This run uses the ASAP7 PDK with modified .lib files. The gates' delay, capacitance and power values were changed, so the results differ from those of the original ASAP7. The other PDK files (.lef, .gds, wire RC) are unchanged.

<file path="config.mk">
export PLATFORM = asap7
export DESIGN_NAME = gpio_change_tx
export DESIGN_NICKNAME = d
export VERILOG_FILES = /design/src/rtl/gpio_change_tx.sv
export SDC_FILE = /design/constraint.sdc
export NUM_CORES = 1
export LEC_CHECK = 0
export BUFFER_PORTS_ARGS = -buffer_cell BUFx2_ASAP7_75t_R
export CORE_ASPECT_RATIO = 0.5
export CORE_MARGIN = 0.75
export CORE_UTILIZATION = 58
export CORNER = WC
export CTS_BUF_LIST = BUFx2_ASAP7_75t_R BUFx4_ASAP7_75t_R BUFx8_ASAP7_75t_R
export DETAILED_ROUTE_END_ITERATION = 16
export HOLD_SLACK_MARGIN = 10.0
export PLACE_DENSITY = 0.89
export SYNTH_ARGS = -nofsm -noshare
export SYNTH_HDL_FRONTEND = slang
export SYNTH_SLANG_ARGS = --single-unit
export WC_NLDM_LIB_FILES = /design/modified/asap7sc7p5t_AO_RVT_SS_nldm_211120.lib /design/modified/asap7sc7p5t_INVBUF_RVT_SS_nldm_220122.lib /design/modified/asap7sc7p5t_OA_RVT_SS_nldm_211120.lib /design/modified/asap7sc7p5t_SIMPLE_RVT_SS_nldm_211120.lib /design/modified/asap7sc7p5t_SEQ_RVT_SS_nldm_220123.lib
</file>
<file path="constraint.sdc">
# times in ps, capacitances in fF
create_clock -name clk -period 860 [get_ports clk]
set_input_delay 258 -clock clk [delete_from_list [all_inputs] [get_ports clk]]
set_output_delay 258 -clock clk [all_outputs]
set_load 10 [all_outputs]
</file>
<file path="src/rtl/gpio_change_tx.sv">
// gpio_change_tx: synchronizes a wide GPIO bus and streams it as DW-bit beats on change or on request.
// Defining GPIO_CHANGE_TX_SEQ_EN adds a per-snapshot sequence number output (seq_num).
module gpio_change_tx #(
    parameter int unsigned IWIDTH      = 128,
    parameter int unsigned DW          = 32,
    parameter int unsigned SYNC_STAGES = 2,
    localparam int unsigned NB = (IWIDTH + DW - 1) / DW,
    localparam int unsigned IW = $clog2(NB) + 1
) (
    input  logic              clk,
    input  logic              nreset,
    input  logic [IWIDTH-1:0] gpio_in,
    input  logic              enable,
    input  logic              force_send,
    input  logic              clear_ovf,
    output logic              out_valid,
    input  logic              out_ready,
    output logic [DW-1:0]     out_data,
    output logic [IW-1:0]     out_index,
    output logic              out_last,
    output logic              busy,
    output logic              overflow
`ifdef GPIO_CHANGE_TX_SEQ_EN
    ,
    output logic [7:0]        seq_num
`endif
);

    localparam int unsigned PW = NB * DW;

    typedef enum logic {IDLE, SEND} state_t;

    state_t                               state;
    logic [SYNC_STAGES-1:0][IWIDTH-1:0]   sync_ff;
    logic [IWIDTH-1:0]                    sync;
    logic [IWIDTH-1:0]                    sync_q;
    logic [IWIDTH-1:0]                    last_sent;
    logic [PW-1:0]                        sync_pad;
    logic [PW-1:0]                        snapshot;
    logic                                 pending;
    logic                                 capture;
    logic                                 handshake;
    logic                                 last_beat;
    logic                                 sync_change;
    logic                                 ovf_set;
    logic [IW-1:0]                        next_index;

    function automatic logic [DW-1:0] beat_at(input logic [PW-1:0] v, input logic [IW-1:0] idx);
        beat_at = '0;
        for (int unsigned b = 0; b < NB; b++) begin
            if (idx == IW'(b)) beat_at = v[b*DW +: DW];
        end
    endfunction

    always_ff @(posedge clk or negedge nreset) begin
        if (!nreset) begin
            sync_ff <= '0;
            sync_q  <= '0;
        end else begin
            sync_ff <= {sync_ff[SYNC_STAGES-2:0], gpio_in};
            sync_q  <= sync;
        end
    end

    assign sync        = sync_ff[SYNC_STAGES-1];
    // Zero-extend so the top beat reads 0 above IWIDTH.
    assign sync_pad    = PW'(sync);
    assign capture     = (state == IDLE) && enable && ((sync != last_sent) || force_send);
    assign handshake   = out_valid && out_ready;
    assign last_beat   = (out_index == IW'(NB - 1));
    assign next_index  = out_index + 1'b1;
    assign sync_change = (sync != sync_q);
    assign ovf_set     = (state == SEND) && sync_change && pending;
    assign busy        = (state == SEND);

    always_ff @(posedge clk or negedge nreset) begin
        if (!nreset) begin
            state     <= IDLE;
            snapshot  <= '0;
            last_sent <= '0;
            pending   <= 1'b0;
            overflow  <= 1'b0;
            out_valid <= 1'b0;
            out_data  <= '0;
            out_index <= '0;
            out_last  <= 1'b0;
        end else begin
            if (ovf_set) begin
                overflow <= 1'b1;
            end else if (clear_ovf) begin
                overflow <= 1'b0;
            end

            case (state)
                IDLE: begin
                    if (capture) begin
                        snapshot  <= sync_pad;
                        last_sent <= sync;
                        pending   <= 1'b0;
                        out_index <= '0;
                        out_data  <= sync_pad[DW-1:0];
                        out_last  <= (NB == 1);
                        out_valid <= 1'b1;
                        state     <= SEND;
                    end
                end
                SEND: begin
                    if (sync_change) pending <= 1'b1;
                    if (handshake) begin
                        if (last_beat) begin
                            out_valid <= 1'b0;
                            out_last  <= 1'b0;
                            state     <= IDLE;
                        end else begin
                            out_index <= next_index;
                            out_data  <= beat_at(snapshot, next_index);
                            out_last  <= (next_index == IW'(NB - 1));
                        end
                    end
                end
                default: state <= IDLE;
            endcase
        end
    end

`ifdef GPIO_CHANGE_TX_SEQ_EN
    logic seq_started;

    // The first capture after reset keeps 0; later captures advance the count.
    always_ff @(posedge clk or negedge nreset) begin
        if (!nreset) begin
            seq_num     <= '0;
            seq_started <= 1'b0;
        end else if (capture) begin
            if (seq_started) seq_num <= seq_num + 8'd1;
            seq_started <= 1'b1;
        end
    end
`endif

endmodule

</file>
<file path="asap7_excerpts/config.mk">
# Excerpt of asap7/config.mk
# The design's config.mk overrides what is set with ?=.
export DONT_USE_CELLS          = *x1p*_ASAP7* *xp*_ASAP7*
export DONT_USE_CELLS          += SDF* ICG*
export IO_PLACER_H             ?= M4
export IO_PLACER_V             ?= M5
export PLACE_DENSITY ?= 0.60
export MIN_ROUTING_LAYER       ?= M2
export MIN_CLK_ROUTING_LAYER   ?= M4
export MAX_ROUTING_LAYER       ?= M7
</file>
<file path="asap7_excerpts/tech.lef">
# Excerpt of asap7/lef/asap7_tech_1x_201209.lef
LAYER M2
  TYPE ROUTING ;
  DIRECTION HORIZONTAL ;
  WIDTH 0.018 ;
  PITCH 0.045 0.036 ;
END M2
LAYER M3
  TYPE ROUTING ;
  DIRECTION VERTICAL ;
  PITCH 0.036 ;
  WIDTH 0.018 ;
END M3
LAYER M4
  TYPE ROUTING ;
  DIRECTION HORIZONTAL ;
  PITCH 0.048 ;
  WIDTH 0.024 ;
END M4
LAYER M5
  TYPE ROUTING ;
  DIRECTION VERTICAL ;
  PITCH 0.048 ;
  WIDTH 0.024 ;
END M5
LAYER M6
  TYPE ROUTING ;
  DIRECTION HORIZONTAL ;
  PITCH 0.064 ;
  WIDTH 0.032 ;
END M6
LAYER M7
  TYPE ROUTING ;
  DIRECTION VERTICAL ;
  PITCH 0.064 ;
  WIDTH 0.032 ;
  TYPE ROUTING ;
  DIRECTION VERTICAL ;
END M7
# Excerpt of asap7/lef/asap7sc7p5t_28_R_1x_220121a.lef
SITE asap7sc7p5t
  CLASS CORE ;
  SIZE 0.054 BY 0.270 ;
END asap7sc7p5t
</file>
<file path="asap7_excerpts/setRC.tcl">
# Excerpt of asap7/setRC.tcl
# kohm/um and fF/um, for estimates until the routed wires are extracted.
set_layer_rc -layer M2 -resistance 4.62311E-02 -capacitance 1.84542E-01
set_layer_rc -layer M3 -resistance 3.63251E-02 -capacitance 1.53955E-01
set_layer_rc -layer M4 -resistance 2.03083E-02 -capacitance 1.89434E-01
set_layer_rc -layer M5 -resistance 1.93005E-02 -capacitance 1.71593E-01
set_layer_rc -layer M6 -resistance 1.18619E-02 -capacitance 1.76146E-01
set_layer_rc -layer M7 -resistance 1.25311E-02 -capacitance 1.47030E-01
set_wire_rc -signal -resistance 3.23151E-02 -capacitance 1.73323E-01
set_wire_rc -clock -resistance 5.13971E-02 -capacitance 1.44549E-01
</file>
<file path="asap7_excerpts/modified/cells.lib">
/* modified .lib (not the original values) */
/* Excerpt of the modified library that the flow read. Cells: for some kinds of gate, the type with
   the most total area after synthesis (run 1). It also covers part of the worst setup path after
   layout (run 1). Delay tables are given for some arcs of that path, cut to the rows and columns
   near its slews and loads. Of an arc's conditions, only those that set its delay on the path are
   kept. The other tables are samples, cut to their first index points. Units and nominal
   conditions, the same in each file, are given once. Everything else is left out. */
/* /design/modified/asap7sc7p5t_AO_RVT_SS_nldm_211120.lib (modified) */
library (asap7sc7p5t_AO_RVT_SS_nldm_211120) {
  delay_model : table_lookup;
  capacitive_load_unit (1,ff);
  leakage_power_unit : "1pW";
  time_unit : "1ps";
  voltage_unit : "1V";
  nom_voltage : 0.63;
  lu_table_template (delay_template_7x7_x1) {
    variable_1 : input_net_transition;
    variable_2 : total_output_net_capacitance;
  }
  cell (AO22x1_ASAP7_75t_R) {
    area : 0.13122;
    leakage_power () {
      value : 1570.52;
    }
    pin (Y) {
      direction : output;
      function : "(A1 * A2) + (B1 * B2)";
      timing () {
        related_pin : "A1";
        timing_sense : positive_unate;
        timing_type : combinational;
        cell_rise (delay_template_7x7_x1) {
          index_1 ("5, 10, 20");
          index_2 ("0.72, 1.44, 2.88");
          values ( \
            "24.8396, 29.4661, 37.6205", \
            "25.945, 30.5711, 38.7232", \
            "28.0532, 32.6743, 40.8315" \
          );
        }
      }
    }
    pin (A1) {
      direction : input;
      capacitance : 0.479433;
      rise_capacitance : 0.479433;
      fall_capacitance : 0.477503;
    }
    pin (A2) {
      direction : input;
      capacitance : 0.525337;
      rise_capacitance : 0.52206;
      fall_capacitance : 0.525337;
    }
    pin (B1) {
      direction : input;
      capacitance : 0.510338;
      rise_capacitance : 0.510338;
      fall_capacitance : 0.503736;
    }
    pin (B2) {
      direction : input;
      capacitance : 0.545626;
      rise_capacitance : 0.545626;
      fall_capacitance : 0.545373;
    }
  }
}
/* /design/modified/asap7sc7p5t_INVBUF_RVT_SS_nldm_220122.lib (modified) */
library (asap7sc7p5t_INVBUF_RVT_SS_nldm_211120) {
  lu_table_template (delay_template_7x7_x1) {
    variable_1 : input_net_transition;
    variable_2 : total_output_net_capacitance;
  }
  cell (BUFx10_ASAP7_75t_R) {
    area : 0.20412;
    pin (Y) {
      direction : output;
      function : "A";
      timing () {
        related_pin : "A";
        timing_sense : positive_unate;
        timing_type : combinational;
        cell_fall (delay_template_7x7_x1) {
          index_1 ("40, 80, 160");
          index_2 ("92.16, 184.32");
          values ( \
            "86.2904, 128.796", \
            "98.5214, 140.738", \
            "116.211, 158.538" \
          );
        }
      }
    }
    pin (A) {
      direction : input;
      capacitance : 1.56175;
      rise_capacitance : 1.56175;
      fall_capacitance : 1.56144;
    }
  }
  cell (BUFx2_ASAP7_75t_R) {
    area : 0.0729;
    leakage_power () {
      value : 1904.76;
    }
    pin (Y) {
      direction : output;
      function : "A";
    }
    pin (A) {
      direction : input;
      capacitance : 0.704035;
      rise_capacitance : 0.704035;
      fall_capacitance : 0.703861;
    }
  }
  cell (INVx1_ASAP7_75t_R) {
    area : 0.04374;
    leakage_power () {
      value : 926.377;
    }
    pin (Y) {
      direction : output;
      function : "!A";
      timing () {
        related_pin : "A";
        timing_sense : negative_unate;
        timing_type : combinational;
        cell_rise (delay_template_7x7_x1) {
          index_1 ("5, 10, 20");
          index_2 ("0.72, 1.44");
          values ( \
            "9.43923, 13.8921", \
            "11.1202, 15.6038", \
            "14.4495, 19.0274" \
          );
        }
      }
    }
    pin (A) {
      direction : input;
      capacitance : 0.798697;
      rise_capacitance : 0.798697;
      fall_capacitance : 0.797795;
    }
  }
}
/* /design/modified/asap7sc7p5t_OA_RVT_SS_nldm_211120.lib (modified) */
library (asap7sc7p5t_OA_RVT_SS_nldm_211120) {
  lu_table_template (delay_template_7x7_x1) {
    variable_1 : input_net_transition;
    variable_2 : total_output_net_capacitance;
  }
  cell (OA21x2_ASAP7_75t_R) {
    area : 0.10206;
    leakage_power () {
      value : 4941.45;
    }
    pin (Y) {
      direction : output;
      function : "(A1 * B) + (A2 * B)";
      timing () {
        related_pin : "A2";
        timing_sense : positive_unate;
        timing_type : combinational;
        cell_fall (delay_template_7x7_x1) {
          index_1 ("40, 80");
          index_2 ("5.76, 11.52");
          values ( \
            "61.3681, 76.8079", \
            "72.6593, 88.1827" \
          );
        }
      }
    }
    pin (A1) {
      direction : input;
      capacitance : 0.625866;
      rise_capacitance : 0.620164;
      fall_capacitance : 0.625866;
    }
    pin (A2) {
      direction : input;
      capacitance : 0.662367;
      rise_capacitance : 0.662367;
      fall_capacitance : 0.661417;
    }
    pin (B) {
      direction : input;
      capacitance : 0.648562;
      rise_capacitance : 0.648562;
      fall_capacitance : 0.641167;
    }
  }
}
/* /design/modified/asap7sc7p5t_SIMPLE_RVT_SS_nldm_211120.lib (modified) */
library (asap7sc7p5t_SIMPLE_RVT_SS_nldm_211120) {
  lu_table_template (delay_template_7x7_x1) {
    variable_1 : input_net_transition;
    variable_2 : total_output_net_capacitance;
  }
  power_lut_template (power_template_7x7_x1) {
    variable_1 : input_transition_time;
    variable_2 : total_output_net_capacitance;
  }
  cell (AND2x2_ASAP7_75t_R) {
    area : 0.08748;
    leakage_power () {
      value : 2732.74;
    }
    pin (Y) {
      direction : output;
      function : "(A * B)";
      timing () {
        related_pin : "A";
        timing_sense : positive_unate;
        timing_type : combinational;
        cell_rise (delay_template_7x7_x1) {
          index_1 ("5, 10, 20");
          index_2 ("1.44, 2.88, 5.76");
          values ( \
            "32.298, 38.7741, 50.1805", \
            "33.9256, 40.3985, 51.8129", \
            "36.9156, 43.3683, 54.7792" \
          );
        }
      }
    }
    pin (A) {
      direction : input;
      capacitance : 0.483296;
      rise_capacitance : 0.483296;
      fall_capacitance : 0.472126;
    }
    pin (B) {
      direction : input;
      capacitance : 0.529619;
      rise_capacitance : 0.529079;
      fall_capacitance : 0.529619;
    }
  }
  cell (NAND2x1_ASAP7_75t_R) {
    area : 0.08748;
    leakage_power () {
      value : 1825.62;
    }
    pin (Y) {
      direction : output;
      function : "(!A) + (!B)";
      timing () {
        related_pin : "B";
        timing_sense : negative_unate;
        timing_type : combinational;
        cell_rise (delay_template_7x7_x1) {
          index_1 ("160, 320");
          index_2 ("0.72, 1.44, 2.88");
          values ( \
            "47.4627, 61.0371, 82.2633", \
            "64.9701, 82.7778, 111.255" \
          );
        }
      }
      internal_power () {
        related_pin : "B";
        rise_power (power_template_7x7_x1) {
          index_1 ("5, 10, 20");
          index_2 ("0.72, 1.44");
          values ( \
            "0.219864, 0.226741", \
            "0.210834, 0.219445", \
            "0.203823, 0.208467" \
          );
        }
      }
    }
    pin (A) {
      direction : input;
      capacitance : 1.13763;
      rise_capacitance : 1.13763;
      fall_capacitance : 1.09768;
    }
    pin (B) {
      direction : input;
      capacitance : 1.13707;
      rise_capacitance : 1.13695;
      fall_capacitance : 1.13707;
    }
  }
  cell (NOR2x1_ASAP7_75t_R) {
    area : 0.08748;
    leakage_power () {
      value : 2637.43;
    }
    pin (Y) {
      direction : output;
      function : "(!A * !B)";
      timing () {
        related_pin : "A";
        timing_sense : negative_unate;
        timing_type : combinational;
        cell_rise (delay_template_7x7_x1) {
          index_1 ("5, 10");
          index_2 ("0.72, 1.44, 2.88");
          values ( \
            "11.1558, 14.8758, 22.2348", \
            "12.4614, 16.2091, 23.5983" \
          );
        }
      }
    }
    pin (A) {
      direction : input;
      capacitance : 1.28808;
      rise_capacitance : 1.25094;
      fall_capacitance : 1.28808;
    }
    pin (B) {
      direction : input;
      capacitance : 1.30925;
      rise_capacitance : 1.30925;
      fall_capacitance : 1.30689;
    }
  }
  cell (OR4x1_ASAP7_75t_R) {
    area : 0.10206;
    leakage_power () {
      value : 1394.48;
    }
    pin (Y) {
      direction : output;
      function : "(A) + (B) + (C) + (D)";
      timing () {
        related_pin : "D";
        timing_sense : positive_unate;
        timing_type : combinational;
        cell_fall (delay_template_7x7_x1) {
          index_1 ("5, 10, 20");
          index_2 ("0.72, 1.44, 2.88");
          values ( \
            "55.1756, 61.283, 71.1123", \
            "56.1728, 62.2932, 72.0885", \
            "57.9138, 64.0422, 73.8345" \
          );
        }
      }
    }
    pin (A) {
      direction : input;
      capacitance : 0.565068;
      rise_capacitance : 0.565068;
      fall_capacitance : 0.562193;
    }
    pin (B) {
      direction : input;
      capacitance : 0.520078;
      rise_capacitance : 0.513551;
      fall_capacitance : 0.520078;
    }
    pin (C) {
      direction : input;
      capacitance : 0.51597;
      rise_capacitance : 0.507906;
      fall_capacitance : 0.51597;
    }
    pin (D) {
      direction : input;
      capacitance : 0.535445;
      rise_capacitance : 0.525597;
      fall_capacitance : 0.535445;
    }
  }
  cell (TIEHIx1_ASAP7_75t_R) {
    area : 0.04374;
    leakage_power () {
      value : 1.64764;
    }
    pin (H) {
      direction : output;
      function : "1";
    }
  }
  cell (XOR2x2_ASAP7_75t_R) {
    area : 0.16038;
    leakage_power () {
      value : 4114.41;
    }
    pin (Y) {
      direction : output;
      function : "(A * !B) + (!A * B)";
      timing () {
        related_pin : "B";
        timing_sense : positive_unate;
        timing_type : combinational;
        when : "!A";
        cell_fall (delay_template_7x7_x1) {
          index_1 ("80, 160");
          index_2 ("1.44, 2.88, 5.76");
          values ( \
            "60.3548, 66.3227, 75.8829", \
            "73.3403, 79.7426, 89.7639" \
          );
        }
      }
      internal_power () {
        related_pin : "B";
        when : "!A";
        rise_power (power_template_7x7_x1) {
          index_1 ("5, 10");
          index_2 ("1.44, 2.88, 5.76");
          values ( \
            "0.195671, 0.201656, 0.208382", \
            "0.19447, 0.200214, 0.206995" \
          );
        }
      }
    }
    pin (A) {
      direction : input;
      capacitance : 0.991288;
      rise_capacitance : 0.916703;
      fall_capacitance : 0.991288;
    }
    pin (B) {
      direction : input;
      capacitance : 1.05435;
      rise_capacitance : 1.05435;
      fall_capacitance : 1.04499;
    }
  }
}
/* /design/modified/asap7sc7p5t_SEQ_RVT_SS_nldm_220123.lib (modified) */
library (asap7sc7p5t_SEQ_RVT_SS_nldm_220123) {
  lu_table_template (delay_template_7x7) {
    variable_1 : input_net_transition;
    variable_2 : total_output_net_capacitance;
  }
  power_lut_template (passive_power_template_7x1) {
    variable_1 : input_transition_time;
  }
  cell (DFFASRHQNx1_ASAP7_75t_R) {
    area : 0.37908;
    leakage_power () {
      value : 4725.18;
    }
    pin (QN) {
      direction : output;
      function : "IQN";
      timing () {
        related_pin : "CLK";
        timing_sense : non_unate;
        timing_type : rising_edge;
        cell_fall (delay_template_7x7) {
          index_1 ("20, 40");
          index_2 ("5.76, 11.52, 23.04");
          values ( \
            "116.98, 146.394, 198.735", \
            "123.19, 152.636, 204.96" \
          );
        }
      }
    }
    pin (CLK) {
      direction : input;
      capacitance : 0.642293;
      rise_capacitance : 0.642293;
      fall_capacitance : 0.641426;
      internal_power () {
        when : "(!D * !RESETN * !SETN * !QN)";
        rise_power (passive_power_template_7x1) {
          index_1 ("5, 10");
          values ( \
            "0.35661, 0.353969" \
          );
        }
      }
    }
    pin (D) {
      direction : input;
      capacitance : 0.78116;
      rise_capacitance : 0.78116;
      fall_capacitance : 0.772106;
    }
    pin (RESETN) {
      direction : input;
      capacitance : 1.04196;
      rise_capacitance : 1.04196;
      fall_capacitance : 1.03758;
    }
    pin (SETN) {
      direction : input;
      capacitance : 1.51909;
      rise_capacitance : 1.51909;
      fall_capacitance : 1.51833;
    }
    ff (IQN,IQNN) {
      clear : "!SETN";
      clocked_on : "CLK";
      next_state : "!D";
      preset : "!RESETN";
    }
  }
}
</file>
(results with the modified .lib)
# [Word level (Yosys, flattened, before mapping)]
# Cells that the tools add are included.
[totals] regBits=552
[op_classes] addsub=1 n_reduce_logical=13 bitwise=1 mux=28 eq_ne=11
[ops] cell="128-bit != test" n=2
[ops] cell="32-bit 2-to-1 mux" n=7
[ops] cell="32-bit case mux with 2 select lines" n=1
[ops] cell="1-bit 2-to-1 mux" n=12
[ops] cell="3-bit by 2-bit == test with 1-bit output (second input constant)" n=3
[ops] cell="3-bit 2-to-1 mux" n=3
[ops] cell="1-bit case mux with 2 select lines" n=4
[ops] cell="2-bit by 1-bit != test with 1-bit output (second input constant)" n=3
[ops] cell="3-bit case mux with 2 select lines" n=1
[ops] cell="2-bit AND reduction" n=3
[ops] cell="3-bit AND reduction" n=2
[ops] cell="1-bit logical AND" n=5
[ops] cell="2-bit != test (second input constant)" n=2
[ops] cell="3-bit by 1-bit adder with 3-bit output (second input constant)" n=1
[ops] cell="3-bit by 1-bit == test with 1-bit output (second input constant)" n=1
[ops] cell="3-bit logical NOT" n=1
[ops] cell="2-bit nonzero test" n=1
[ops] cell="1-bit logical OR" n=1
[ops] cell="1-bit inverter" n=1

# [Longest topological paths before layout]
# Gate-level depths: netlist (run 1).
[logic_depth] ltp_word=9 depth_mapped=11 ltp_nobuf=8

# [Worst setup path before layout (run 1)]
# OpenSTA, ideal clock, no wires.
[synth_path] kind="input to register" start="in force_send" end="reg snapshot[113]" t_arrival_ps=635.0 required_time_ps=828.7 path_stages=9 setup_ps=31.3 path_buffers=3 path_slack_ps=193.7 path_cell_list="OR4x1 > OR4x1 > OR4x1 > OA21x2 > BUFx3 > BUFx6f > BUFx4f > NAND2x1 > OA21x2"
[synth_via] elab_chain_cells=3
[synth_lines] element="start, declared" line_no="14" text="input logic force_send,"
[synth_lines] element="1-bit logical OR" line_no="68" text="assign capture = (state == IDLE) && enable && ((sync != last_sent) || force_send);"
[synth_lines] element="1-bit logical AND" line_no="68"
[synth_lines] element="2-bit AND reduction (no source line)"
[synth_lines] element="end signal, assigned" line_no="97" text="snapshot <= sync_pad;"
[synth_lines] element="end, declared" line_no="39" text="logic [PW-1:0] snapshot;"
# Every way passes these cells.
# A chain may end at the register's enable or synchronous reset.

# [Worst setup path after layout (run 1)]
[layout_path] start="reg sync_ff, in the netlist sync[116]" end="reg snapshot[102]"
[layout_via] elab_chain_cells=4
[layout_lines] element="start, declared" line_no="34" text="logic [SYNC_STAGES-1:0][IWIDTH-1:0] sync_ff;"
[layout_lines] element="start signal, assigned" line_no="60" text="sync_ff <= {sync_ff[SYNC_STAGES-2:0], gpio_in};"
[layout_lines] element="128-bit != test" line_no="68"
[layout_lines] element="1-bit logical OR" line_no="68"
[layout_lines] element="1-bit logical AND" line_no="68"
[layout_lines] element="2-bit AND reduction (no source line)"
# Every way passes these cells.

# [The excerpt's cells in the synthesized netlist (run 1)]
[synth_cell_usage] lib_cell="DFFASRHQNx1" n=552 area_um2=209.252
[synth_cell_usage] lib_cell="XOR2x2" n=186 area_um2=29.831
[synth_cell_usage] lib_cell="NAND2x1" n=196 area_um2=17.146
[synth_cell_usage] lib_cell="INVx1" n=365 area_um2=15.965
[synth_cell_usage] lib_cell="OA21x2" n=131 area_um2=13.370
[synth_cell_usage] lib_cell="AO22x1" n=47 area_um2=6.167
[synth_cell_usage] lib_cell="OR4x1" n=56 area_um2=5.715
[synth_cell_usage] lib_cell="BUFx2" n=48 area_um2=3.499
[synth_cell_usage] lib_cell="AND2x2" n=2 area_um2=0.175
[synth_cell_usage] lib_cell="NOR2x1" n=2 area_um2=0.175
[synth_cell_usage] lib_cell="TIEHIx1" n=1 area_um2=0.044
[synth_cell_usage] lib_cell="types not in the excerpt (15)" n=163 area_um2=22.074
[synth_cell_usage] lib_cell="all cells" n=1749 area_um2=323.414

# [Cell delays on the worst setup path of the routed design (run 1)]
# Extracted parasitics: loads include the wires, and delays are computed at the effective capacitance, not at the whole load.
[layout_launch] kind="register to register" launch_clk_at_ps=127.3
[layout_path_arcs] lib_cell="DFFASRHQNx1" arc="CLK -> QN" edge_in_out="rise -> fall" input_wire_delay_ps=0.0 input_slew_ps=28.0 fanout=3 load_fF=5.77 arc_delay_ps=117.9 out_arrival_ps=245.2
[layout_path_arcs] lib_cell="XOR2x2" arc="B -> Y" edge_in_out="fall -> fall" input_wire_delay_ps=3.0 input_slew_ps=82.0 fanout=1 load_fF=1.24 arc_delay_ps=59.8 out_arrival_ps=308.0
[layout_path_arcs] lib_cell="OR4x1" arc="D -> Y" edge_in_out="fall -> fall" input_wire_delay_ps=0.2 input_slew_ps=19.9 fanout=1 load_fF=1.44 arc_delay_ps=64.0 out_arrival_ps=372.2
[layout_path_arcs] lib_cell="OR5x1" arc="A -> Y" edge_in_out="fall -> fall" input_wire_delay_ps=0.2 input_slew_ps=29.2 fanout=1 load_fF=1.09 arc_delay_ps=64.4 out_arrival_ps=436.8
[layout_path_arcs] lib_cell="OR5x1" arc="A -> Y" edge_in_out="fall -> fall" input_wire_delay_ps=0.2 input_slew_ps=29.1 fanout=1 load_fF=1.08 arc_delay_ps=64.3 out_arrival_ps=501.2
[layout_path_arcs] lib_cell="OR4x1" arc="C -> Y" edge_in_out="fall -> fall" input_wire_delay_ps=0.1 input_slew_ps=29.0 fanout=2 load_fF=2.48 arc_delay_ps=71.4 out_arrival_ps=572.7
[layout_path_arcs] lib_cell="OA21x2" arc="A2 -> Y" edge_in_out="fall -> fall" input_wire_delay_ps=0.5 input_slew_ps=40.2 fanout=8 load_fF=10.14 arc_delay_ps=71.1 out_arrival_ps=644.3
[layout_path_arcs] lib_cell="BUFx10" arc="A -> Y" edge_in_out="fall -> fall" input_wire_delay_ps=2.3 input_slew_ps=67.5 fanout=98 load_fF=105.45 arc_delay_ps=63.8 out_arrival_ps=710.3
[layout_path_arcs] lib_cell="NAND2x1" arc="B -> Y" edge_in_out="fall -> rise" input_wire_delay_ps=108.4 input_slew_ps=344.8 fanout=1 load_fF=1.08 arc_delay_ps=76.8 out_arrival_ps=895.4
[layout_path_arcs] lib_cell="OA21x2" arc="B -> Y" edge_in_out="rise -> rise" input_wire_delay_ps=0.1 input_slew_ps=93.1 fanout=1 load_fF=0.97 arc_delay_ps=49.4 out_arrival_ps=945.0
[layout_path_end] t_arrival_ps=945.1 required_time_ps=953.7 path_slack_ps=8.7

(results with the modified .lib)
==> results_dict.tcl, run 1 <==
set metrics [dict create \
    grt_max_degree 99 \
    fin_worst_skew_ps 14.8 \
    hold_violations 0 \
    dp_hpwl_mm 5.59 \
    core_area_sq_um 550 \
    drive_gt1_share_pct 26.7 \
    rows 61 \
    cts_tree "done" \
    final_max_slew_viol_count 59 \
    numCtsBuffers 53 \
    cp.required_ps 954 \
    antenna_left 0 \
    worst_ir_drop_vdd_mv 3.13 \
    crit_fanout 98 \
    violations "max-slew violations" \
    crit_family "simple AND/OR/NAND/NOR gates" \
    layout.cells.non_filler 2684 \
    synth_cell_type_count 26 \
    timing.final.crit_share_pct 99.0 \
    startpoint_type "flip-flop" \
    grt_usage_pct 14.2 \
    cts.htree.levels 2 \
    synth_top_area_cell "DFFASRHQNx1" \
    max-cap-violations 0 \
    slew_headroom_pct -14.7 \
    rsz0062_at_grt "false" \
    grt_pass1_wl_mm 10.8 \
    min_path_type "flip-flop to flip-flop" \
    fin_nets 2623 \
    n_antenna_cell 0 \
    worst_pin_slew_ps 367 \
    finalSetupTns_ps 0 \
    cts.sink_count 552 \
    fin_crit_ps 851 \
    cts_buffer_depth 3 \
    yosys.area.top_type_share_pct 64.7 \
    drc_errors 0 \
    yosysWarnings 1 \
    ctsHoldBuffers 0 \
    syn_area_per_cell_sq_um 0.185 \
    syn_inst 1749 \
    slowest_delay_ps 118 \
    die_w_microns 34.9 \
    grt_pass1_vias 18000 \
    critPathCaptureType "flip-flop" \
    synthTopCellsByArea "DFFASRHQNx1, XOR2x2, NAND2x1, INVx1, OA21x2" \
    arrival_ps 945 \
    combPwrFrac_pct 32.5 \
    regToRegSetupSlack_ps 9 \
    clock_latency_ps 132 \
    die_h_microns 18.2 \
    ctsResizeCount 0 \
    p_clk_share_pct 20.0 \
    path_cells "XOR2x2, OR4x1, OR5x1, OR5x1, OR4x1, OA21x2, BUFx10, NAND2x1, OA21x2" \
    setup_violations 0 \
    drt_iter0_drc 941 \
    yosysSeqAreaShare_pct 64.7 \
    syn_area_sq_um 323 \
    wl_per_cell_microns 2.79 \
    drt_first_pass_iters 5 \
    dieArea_sq_um 635 \
    crit_slowest_cell "DFFASRHQNx1" \
    dpl.cell_count 2587 \
    powerDensity_nw_per_um2 7050 \
    max_freq_ghz 1.17 \
    via_per_inst 7.54 \
    cts-root-buf "BUFx8" \
    io_buffers 172 \
    ys_seq_elements 552 \
    wl_mm 7.50 \
    p_seq_share_pct 47.5 \
    postCtsSetupBuffers 0 \
    io_pins 173 \
    internal_power_mw 1.82 \
    grt.overflow.total 0 \
    power.switching_uw 831 \
    gp_congestion 0.688 \
    status "finished, violations left" \
    path_buf_inv 1 \
    p_leak_nw 3660 \
    initial_core_util_pct 58.8 \
    layout-area-overhead-vs-synth_pct 16.7 \
    vias 20200 \
    path_class "flip-flop to flip-flop" \
    clkTransAtPathRegs_ps 28 \
    switching_share_pct 31.3 \
]
## worst reg2reg max path: cells and delay by family (launching register included)
family / cells / stage delay, ps
buffers and inverters: 1 / 66
XOR/XNOR: 1 / 63
flip-flops: 1 / 118
AO/OA/AOI/OAI: 2 / 121
AND/OR/NAND/NOR: 5 / 450
## placed cells by master, fill, tap and decap left out, drive strengths merged, types with 47 or more instances in the layout
| master | synthesis | final |
|---|---|---|
| INV | 365 | 372 |
| OR4 | 56 | 56 |
| BUF | 58 | 282 |
| DFFASRHQN | 552 | 552 |
| OA21 | 131 | 131 |
| NAND2 | 196 | 196 |
| TIEHI | 1 | 552 |
| XOR2 | 186 | 186 |
| AO22 | 47 | 47 |
## state kept, by name, summed over array words and instances, names as in the netlist
register	cells
snapshot	128
sync	128
sync_ff	128
sync_q	128
out_data	32
out_index	3
busy	1
out_last	1
out_valid	1
overflow	1
pending	1
## routing by layer
layer | wire length (microns) | GRT usage, %
M6 | 35 | 0
M4 | 1800 | 9.08
M2 | 1980 | 32.2
M5 | 270 | 2.83
M7 | 3 | 0
M3 | 3410 | 26.8
## logic make-up (layout without fill, tap and decap cells)
| family | after synthesis | count (layout) | share of synthesized area, % |
|---|---|---|---|
| buf+inv | 423 | 654 | 6.33 |
| simple gates | 280 | 280 | 7.99 |
| other cells | 1 | 552 | 0.0135 |
| compound gates | 307 | 307 | 11.7 |
| xor+xnor | 186 | 186 | 9.22 |
| flops | 552 | 552 | 64.7 |
## synthesized netlist by cell type
library cell  number
OR4x1             56
AO32x1            32
INVx1            365
NAND2x1          196
AO222x2            1
OAI21x1            4
OR2x2              2
OAI22x1            3
BUFx3              7
AO221x1           19
OA22x2            32
OA21x2           131
BUFx2             48
AO21x1             4
AND2x2             2
BUFx6f             2
XOR2x2           186
BUFx4f             1
OR5x1             18
DFFASRHQNx1      552
OA222x2           32
AOI21x1            2
OR3x1              4
AO22x1            47
TIEHIx1            1
NOR2x1             2
## through the flow
stage	utilization, %	cell area (sq um)	hold slack (ps)	power [mW]	worst slack (ps)
after floorplan	-	348	64.2	1.96	194
after global placement	66.0	363	64.5	2.11	112
after detailed placement	66.0	363	64.6	2.12	99.9
after CTS	68.6	377	55.6	2.63	121
after global routing	68.6	377	57.5	2.70	46.5
final	68.6	377	52.7	2.66	8.67
## path summary, 6_finish.rpt
check                                 to         start  cells after the start
max reg2reg                snapshot[102]     sync[116]                      9
max                        snapshot[102]     sync[116]                      9
min                            sync[115]  sync_ff[115]                      1
max in group asynchronous      sync[111]        nreset                      2
min reg2reg                    sync[115]  sync_ff[115]                      1
min in group asynchronous    sync_ff[36]        nreset                      1
## area by class of cell
cell class / count / area [sq um]
Fill cell: 2111 / 172
Tap cell: 153 / 4.46
Timing Repair Buffer: 192 / 15.4
Clock buffer: 90 / 13.9
Inverter: 365 / 16.0
Tie cell: 552 / 24.1
Clock inverter: 7 / 0.525
Sequential cell: 552 / 209
Multi-Input combinational cell: 773 / 93.6
## power by group through the flow
stage / sequential (mW) / combinational, mW / clock, mW
finish: 1.26 / 0.863 / 0.532
CTS: 1.26 / 0.847 / 0.530
global route: 1.27 / 0.879 / 0.551
global placement: 1.28 / 0.831 / 0
detailed placement: 1.28 / 0.842 / 0
floorplan: 1.24 / 0.719 / 0
(Power assumes the default switching activity.)
==> run 2, diff against run 1 <==
--- a/config.mk
+++ b/config.mk
@@ -13,6 +13,7 @@
 export CTS_BUF_LIST = BUFx2_ASAP7_75t_R BUFx4_ASAP7_75t_R BUFx8_ASAP7_75t_R
 export DETAILED_ROUTE_END_ITERATION = 16
 export HOLD_SLACK_MARGIN = 10.0
+export MAX_ROUTING_LAYER = M5
 export PLACE_DENSITY = 0.89
 export SYNTH_ARGS = -nofsm -noshare
 export SYNTH_HDL_FRONTEND = slang
(results with the modified .lib)
==> run 2 against run 1 <==
  * Cell count decreased by 0.30%
  * Register-to-register slack better by 37 ps
  * Sequential power hardly changed
  * Global-route usage grew 4.2 points
  * Routed wire length fell by 0.35%
  * Clock skew down 1.3 ps
  * Sequential cell count unchanged
  * The flow still finishes with violations (max-slew violations)
  * Clock power shrank 8.1%
  * Total power fell by 1.5%
  * First-iteration DRC count down 1.8%
  * Critical endpoint is now snapshot[61]
  * Non-clock buffer count is 1 higher
  * Maximum frequency increased by 4.5%
==> results_dict.tcl, run 2 (synthesized netlist as in run 1, its figures left out) <==
set metrics [dict create \
    slowest_delay_ps 109 \
    final_cell_mix "DFFASRHQNx1, TIEHIx1, INVx1" \
    ctsHoldBuffers 0 \
    worstReg2RegStart "sync[111]" \
    wl_per_cell_microns 2.79 \
    arrival_ps 909 \
    power.switching_uw 822 \
    clkTransAtPathRegs_ps 27 \
    switching_share_pct 31.4 \
    cp.required_ps 954 \
    wl_mm 7.47 \
    grt_pass1_wl_mm 10.7 \
    core_area_sq_um 550 \
    use_m4_pct 8.52 \
    drive_gt1_share_pct 26.5 \
    critPathCaptureType "flip-flop" \
    grt_usage_pct 18.4 \
    dieArea_sq_um 635 \
    crit_family "simple AND/OR/NAND/NOR gates" \
    worst_slack_ps 45.6 \
    ctsResizeCount 0 \
    grtUsagem3_pct 26.9 \
    io_buffers 172 \
    initial_core_util_pct 58.8 \
    min_path_type "flip-flop to flip-flop" \
    final_max_slew_viol_count 60 \
    numCtsBuffers 53 \
    violations "max-slew violations" \
    n_antenna_cell 0 \
    rows 61 \
    layout-area-overhead-vs-synth_pct 16.3 \
    grt.overflow.total 0 \
    gp_congestion 0.776 \
    worst_pin_slew_ps 356 \
    hp-start "sync_ff[115]" \
    use_m2_pct 31.8 \
    drt_iter0_drc 924 \
    crit_fanout 114 \
    wl_m2_mm 2.04 \
    cts.htree.levels 2 \
    wl_m3_mm 3.42 \
    fin_worst_skew_ps 13.5 \
    grt_max_degree 115 \
    p_leak_nw 3640 \
    cts.sink_count 552 \
    timing.final.crit_share_pct 94.7 \
    internal_power_mw 1.79 \
    combPwrFrac_pct 33.0 \
    fin_nets 2624 \
    max-cap-violations 0 \
    crit_slowest_cell "DFFASRHQNx1" \
    nFillCells 2138 \
    via_per_inst 7.63 \
    status "finished, violations left" \
    drc_errors 0 \
    vias 20400 \
    startpoint_type "flip-flop" \
    crit_path_frequent_cell "OR4x1" \
    grt_pass1_vias 18000 \
    hold_violations 0 \
    fin_crit_ps 814 \
    grt_busiest_layer "M2" \
    place_ws_ps 89.5 \
    drt_first_pass_iters 4 \
    max_freq_ghz 1.23 \
    finalSetupTns_ps 0 \
    cts-root-buf "BUFx8" \
    antenna_left 0 \
    rsz0062_at_grt "false" \
    die_w_microns 34.9 \
    wl_m4_mm 1.74 \
    io_pins 173 \
    path_cells "XOR2x2, AO221x1, OR5x1, OR4x1, OR4x1, OAI21x1, BUFx24, OA21x2" \
    dp_hpwl_mm 5.64 \
    postCtsSetupBuffers 0 \
    regToRegSetupSlack_ps 46 \
    cts_buffer_depth 3 \
    worst_ir_drop_vdd_mv 3.06 \
    powerDensity_nw_per_um2 6970 \
    path_class "flip-flop to flip-flop" \
    die_h_microns 18.2 \
    setup_violations 0 \
    slew_headroom_pct -11.3 \
    cts_tree "done" \
    startpoint "sync[111]" \
    clock_latency_ps 132 \
    path_buf_inv 1 \
    p_clk_share_pct 18.7 \
    p_seq_share_pct 48.3 \
]
==> run 2: cell count changes in the layout (fill, tap and decap cells not counted), sizes merged <==
cell  previous run  this run
BUF            282       279
INV            372       367
==> run 2: area by class of cell <==
| type | instances | area, sq um | area share (%) |
|---|---|---|---|
| Sequential cell | 552 | 209 | 55.6 |
| Multi-Input combinational cell | 773 | 93.6 | 24.9 |
| Tie cell | 552 | 24.1 | 6.42 |
| Inverter | 365 | 16.0 | 4.25 |
| Timing Repair Buffer | 193 | 16.0 | 4.24 |
| Clock buffer | 86 | 12.5 | 3.32 |
| Tap cell | 153 | 4.46 | 1.19 |
| Clock inverter | 2 | 0.146 | 0.0388 |
==> run 2: per-stage QoR <==
step | instances | util [%] | area [sq um] | power (mW) | hold slack [ps]
after floorplan | 2300 | - | 348 | 1.96 | 64.2
after global placement | 2588 | 66.1 | 363 | 2.11 | 64.3
after detailed placement | 2588 | 66.1 | 363 | 2.12 | 64.6
after CTS | 2676 | 68.4 | 376 | 2.59 | 56.7
after global routing | 2676 | 68.4 | 376 | 2.65 | 59.4
final | 2676 | 68.4 | 376 | 2.62 | 53.5
==> run 2: worst paths after layout <==
path | end | cells after the start
worst max-delay path | snapshot[61] | 8
worst min-delay path | sync[115] | 1
worst max register to register | snapshot[61] | 8
worst min register to register | sync[115] | 1
max in group asynchronous | out_data[16] | 2
min in group asynchronous | sync_ff[37] | 1
==> run 2: power groups by stage <==
stage	clock network [mW]	registers (mW)	logic, mW
final	0.489	1.26	0.866
after global routing	0.508	1.27	0.881
after CTS	0.487	1.26	0.850
after detailed placement	0	1.28	0.846
after global placement	0	1.27	0.833
after floorplan	0	1.24	0.719
==> run 2: routing by layer <==
| layer | vias to the layer above | part of all wire [%] |
|---|---|---|
| M7 | - | 0 |
| M2 | 11000 | 27 |
| M4 | 353 | 23 |
| M6 | 0 | 0 |
| M5 | 0 | 3.7 |
| M1 | 6544 | - |
| M3 | 2524 | 46 |
==> run 3, diff against run 2 <==
--- a/config.mk
+++ b/config.mk
@@ -8,13 +8,13 @@
 export BUFFER_PORTS_ARGS = -buffer_cell BUFx2_ASAP7_75t_R
 export CORE_ASPECT_RATIO = 0.5
 export CORE_MARGIN = 0.75
-export CORE_UTILIZATION = 58
+export CORE_UTILIZATION = 45
 export CORNER = WC
 export CTS_BUF_LIST = BUFx2_ASAP7_75t_R BUFx4_ASAP7_75t_R BUFx8_ASAP7_75t_R
 export DETAILED_ROUTE_END_ITERATION = 16
 export HOLD_SLACK_MARGIN = 10.0
 export MAX_ROUTING_LAYER = M5
-export PLACE_DENSITY = 0.89
+export PLACE_DENSITY = 0.74
 export SYNTH_ARGS = -nofsm -noshare
 export SYNTH_HDL_FRONTEND = slang
 export SYNTH_SLANG_ARGS = --single-unit
(results with the modified .lib)
==> run 3 against run 2 <==
  * Hold slack gained 0.56 ps
  * Non-clock buffer count shrank 1
  * Die area is 27% higher
  * Largest power group unchanged
  * Sequential share of layout area down 0.35 points
  * Register-to-register slack improved by 38 ps
  * Clock-buffer cell count rose by 5
  * Combinational power is 0.9% lower
  * The run still ends with max-slew violations unresolved
  * Total power increased by 1.7%
  * Via count down 2.2%
  * Design area is 0.64% higher
  * Global-route usage shrank 3.7 points
  * Sequential cell count unchanged
==> results_dict.tcl, run 3 (synthesized netlist as in run 1, its figures left out) <==
set metrics [dict create \
    fin_crit_ps 777 \
    startpoint_type "flip-flop" \
    n_antenna_cell 0 \
    holdPathEnd "sync[65]" \
    place_ws_ps 106 \
    dp_hpwl_mm 5.79 \
    dpl.cell_count 2607 \
    drive_gt1_share_pct 26.7 \
    final_max_slew_viol_count 58 \
    arrival_ps 876 \
    fin_worst_skew_ps 13.9 \
    reg2reg_depth 9 \
    grt_usage_pct 14.7 \
    wl_mm 7.69 \
    drc_errors 0 \
    clock_latency_ps 135 \
    finalSetupTns_ps 0 \
    hold_ws_ps 54.1 \
    vias 19900 \
    grt.overflow.total 0 \
    cts_tree "done" \
    worst_pin_slew_ps 410 \
    die_h_microns 20.5 \
    timing.rr.end "snapshot[44]" \
    postCtsSetupBuffers 0 \
    worst_slack_ps 83.2 \
    hold_violations 0 \
    hp-start "sync_ff[65]" \
    cts-root-buf "BUFx8" \
    ctsResizeCount 0 \
    path_cells "XOR2x2, AO221x1, OR5x1, OR4x1, OR4x1, OA21x2, BUFx6f, NAND2x1, OA21x2" \
    max-cap-violations 0 \
    antenna_left 0 \
    min_path_type "flip-flop to flip-flop" \
    core_area_sq_um 705 \
    min_path_cells 1 \
    status "finished, violations left" \
    initial_core_util_pct 45.9 \
    grt_max_degree 110 \
    worst_ir_drop_vdd_mv 2.44 \
    numCtsBuffers 54 \
    powerDensity_nw_per_um2 7040 \
    io_buffers 172 \
    gp_congestion 0.739 \
    rows 69 \
    final_core_util_pct 53.7 \
    p_leak_nw 3680 \
    cts_buffer_depth 3 \
    critPathCaptureType "flip-flop" \
    slowest_delay_ps 112 \
    io_pins 173 \
    final_cell_mix "DFFASRHQNx1, TIEHIx1, INVx1" \
    max_freq_ghz 1.29 \
    rsz0062_at_grt "false" \
    path_class "flip-flop to flip-flop" \
    slew_headroom_pct -28.0 \
    via_per_inst 7.38 \
    violations "max-slew violations" \
    worstReg2RegStart "sync[111]" \
    clkTransAtPathRegs_ps 27 \
    setup_violations 0 \
    regToRegSetupSlack_ps 83 \
    multi_input_area_sq_um 93.6 \
    layout.cells.non_filler 2704 \
    nFillCells 3221 \
    drt_iter0_drc 702 \
    ctsHoldBuffers 0 \
    wl_per_cell_microns 2.84 \
    die_w_microns 39.4 \
    dieArea_sq_um 806 \
    cts.sink_count 552 \
    crit_slowest_cell "DFFASRHQNx1" \
    cts.htree.levels 2 \
    seqCellArea_sq_um 209 \
    layout-area-overhead-vs-synth_pct 17.0 \
    timing.final.crit_share_pct 90.3 \
    grt_pass1_wl_mm 10.8 \
    fin_nets 2624 \
    cp.required_ps 959 \
    drt_first_pass_iters 4 \
    grt_pass1_vias 17400 \
    crit_fanout 70 \
]
-- run 3: cell type report --
type                       count  share of cell area [%]
multi-input combinational    773                    24.7
timing repair buffer         192                    4.11
clock inverter                 6                   0.116
sequential                   552                    55.3
inverter                     365                    4.23
tap                          173                    1.33
tie                          552                    6.38
clock buffer                  91                    3.80
-- run 3: critical path, delay by kind of cell, from the launching register on --
kind / cells / cell delay (ps)
and+or+nand+nor: 4 / 281
DFF: 1 / 112
AOI/OAI and AO/OA: 3 / 160
xor gates and xnor gates: 1 / 59
buffers and inverters: 1 / 61
-- run 3: worst max path at each step --
| stage | startpoint | to | slack, ps | cells past startpoint |
|---|---|---|---|---|
| after global routing | snapshot[62] | snapshot[44] | 104 | 9 |
| final | sync[111] | snapshot[44] | 83 | 9 |
| after detailed placement | force_send | out_index[2] | 106 | 8 |
| after CTS | sync[116] | out_index[2] | 131 | 9 |
| after floorplan | force_send | snapshot[113] | 194 | 9 |
| after global placement | force_send | out_index[2] | 107 | 8 |
-- run 3: power breakdown --
group,leakage (nW),switching [mW],internal [mW],total (mW)
registers,1650,0.133,1.13,1.26
clock network,276,0.267,0.276,0.544
logic,1750,0.429,0.427,0.858
-- run 3: metal layers --
layer	GRT usage, %	routed length (microns)	share of wire (%)
M3	20.5	3410	44
M2	26.3	2530	33
M5	2.49	255	3.3
M7	-	0	0
M6	-	0	0
M4	6.88	1490	19
-- run 3: metrics by stage --
stage	instance area, sq um	power [mW]
2_1_floorplan	348	1.96
3_3_place_gp	364	2.12
3_5_place_dp	364	2.13
4_1_cts	378	2.65
5_1_grt	378	2.71
6_report	378	2.67
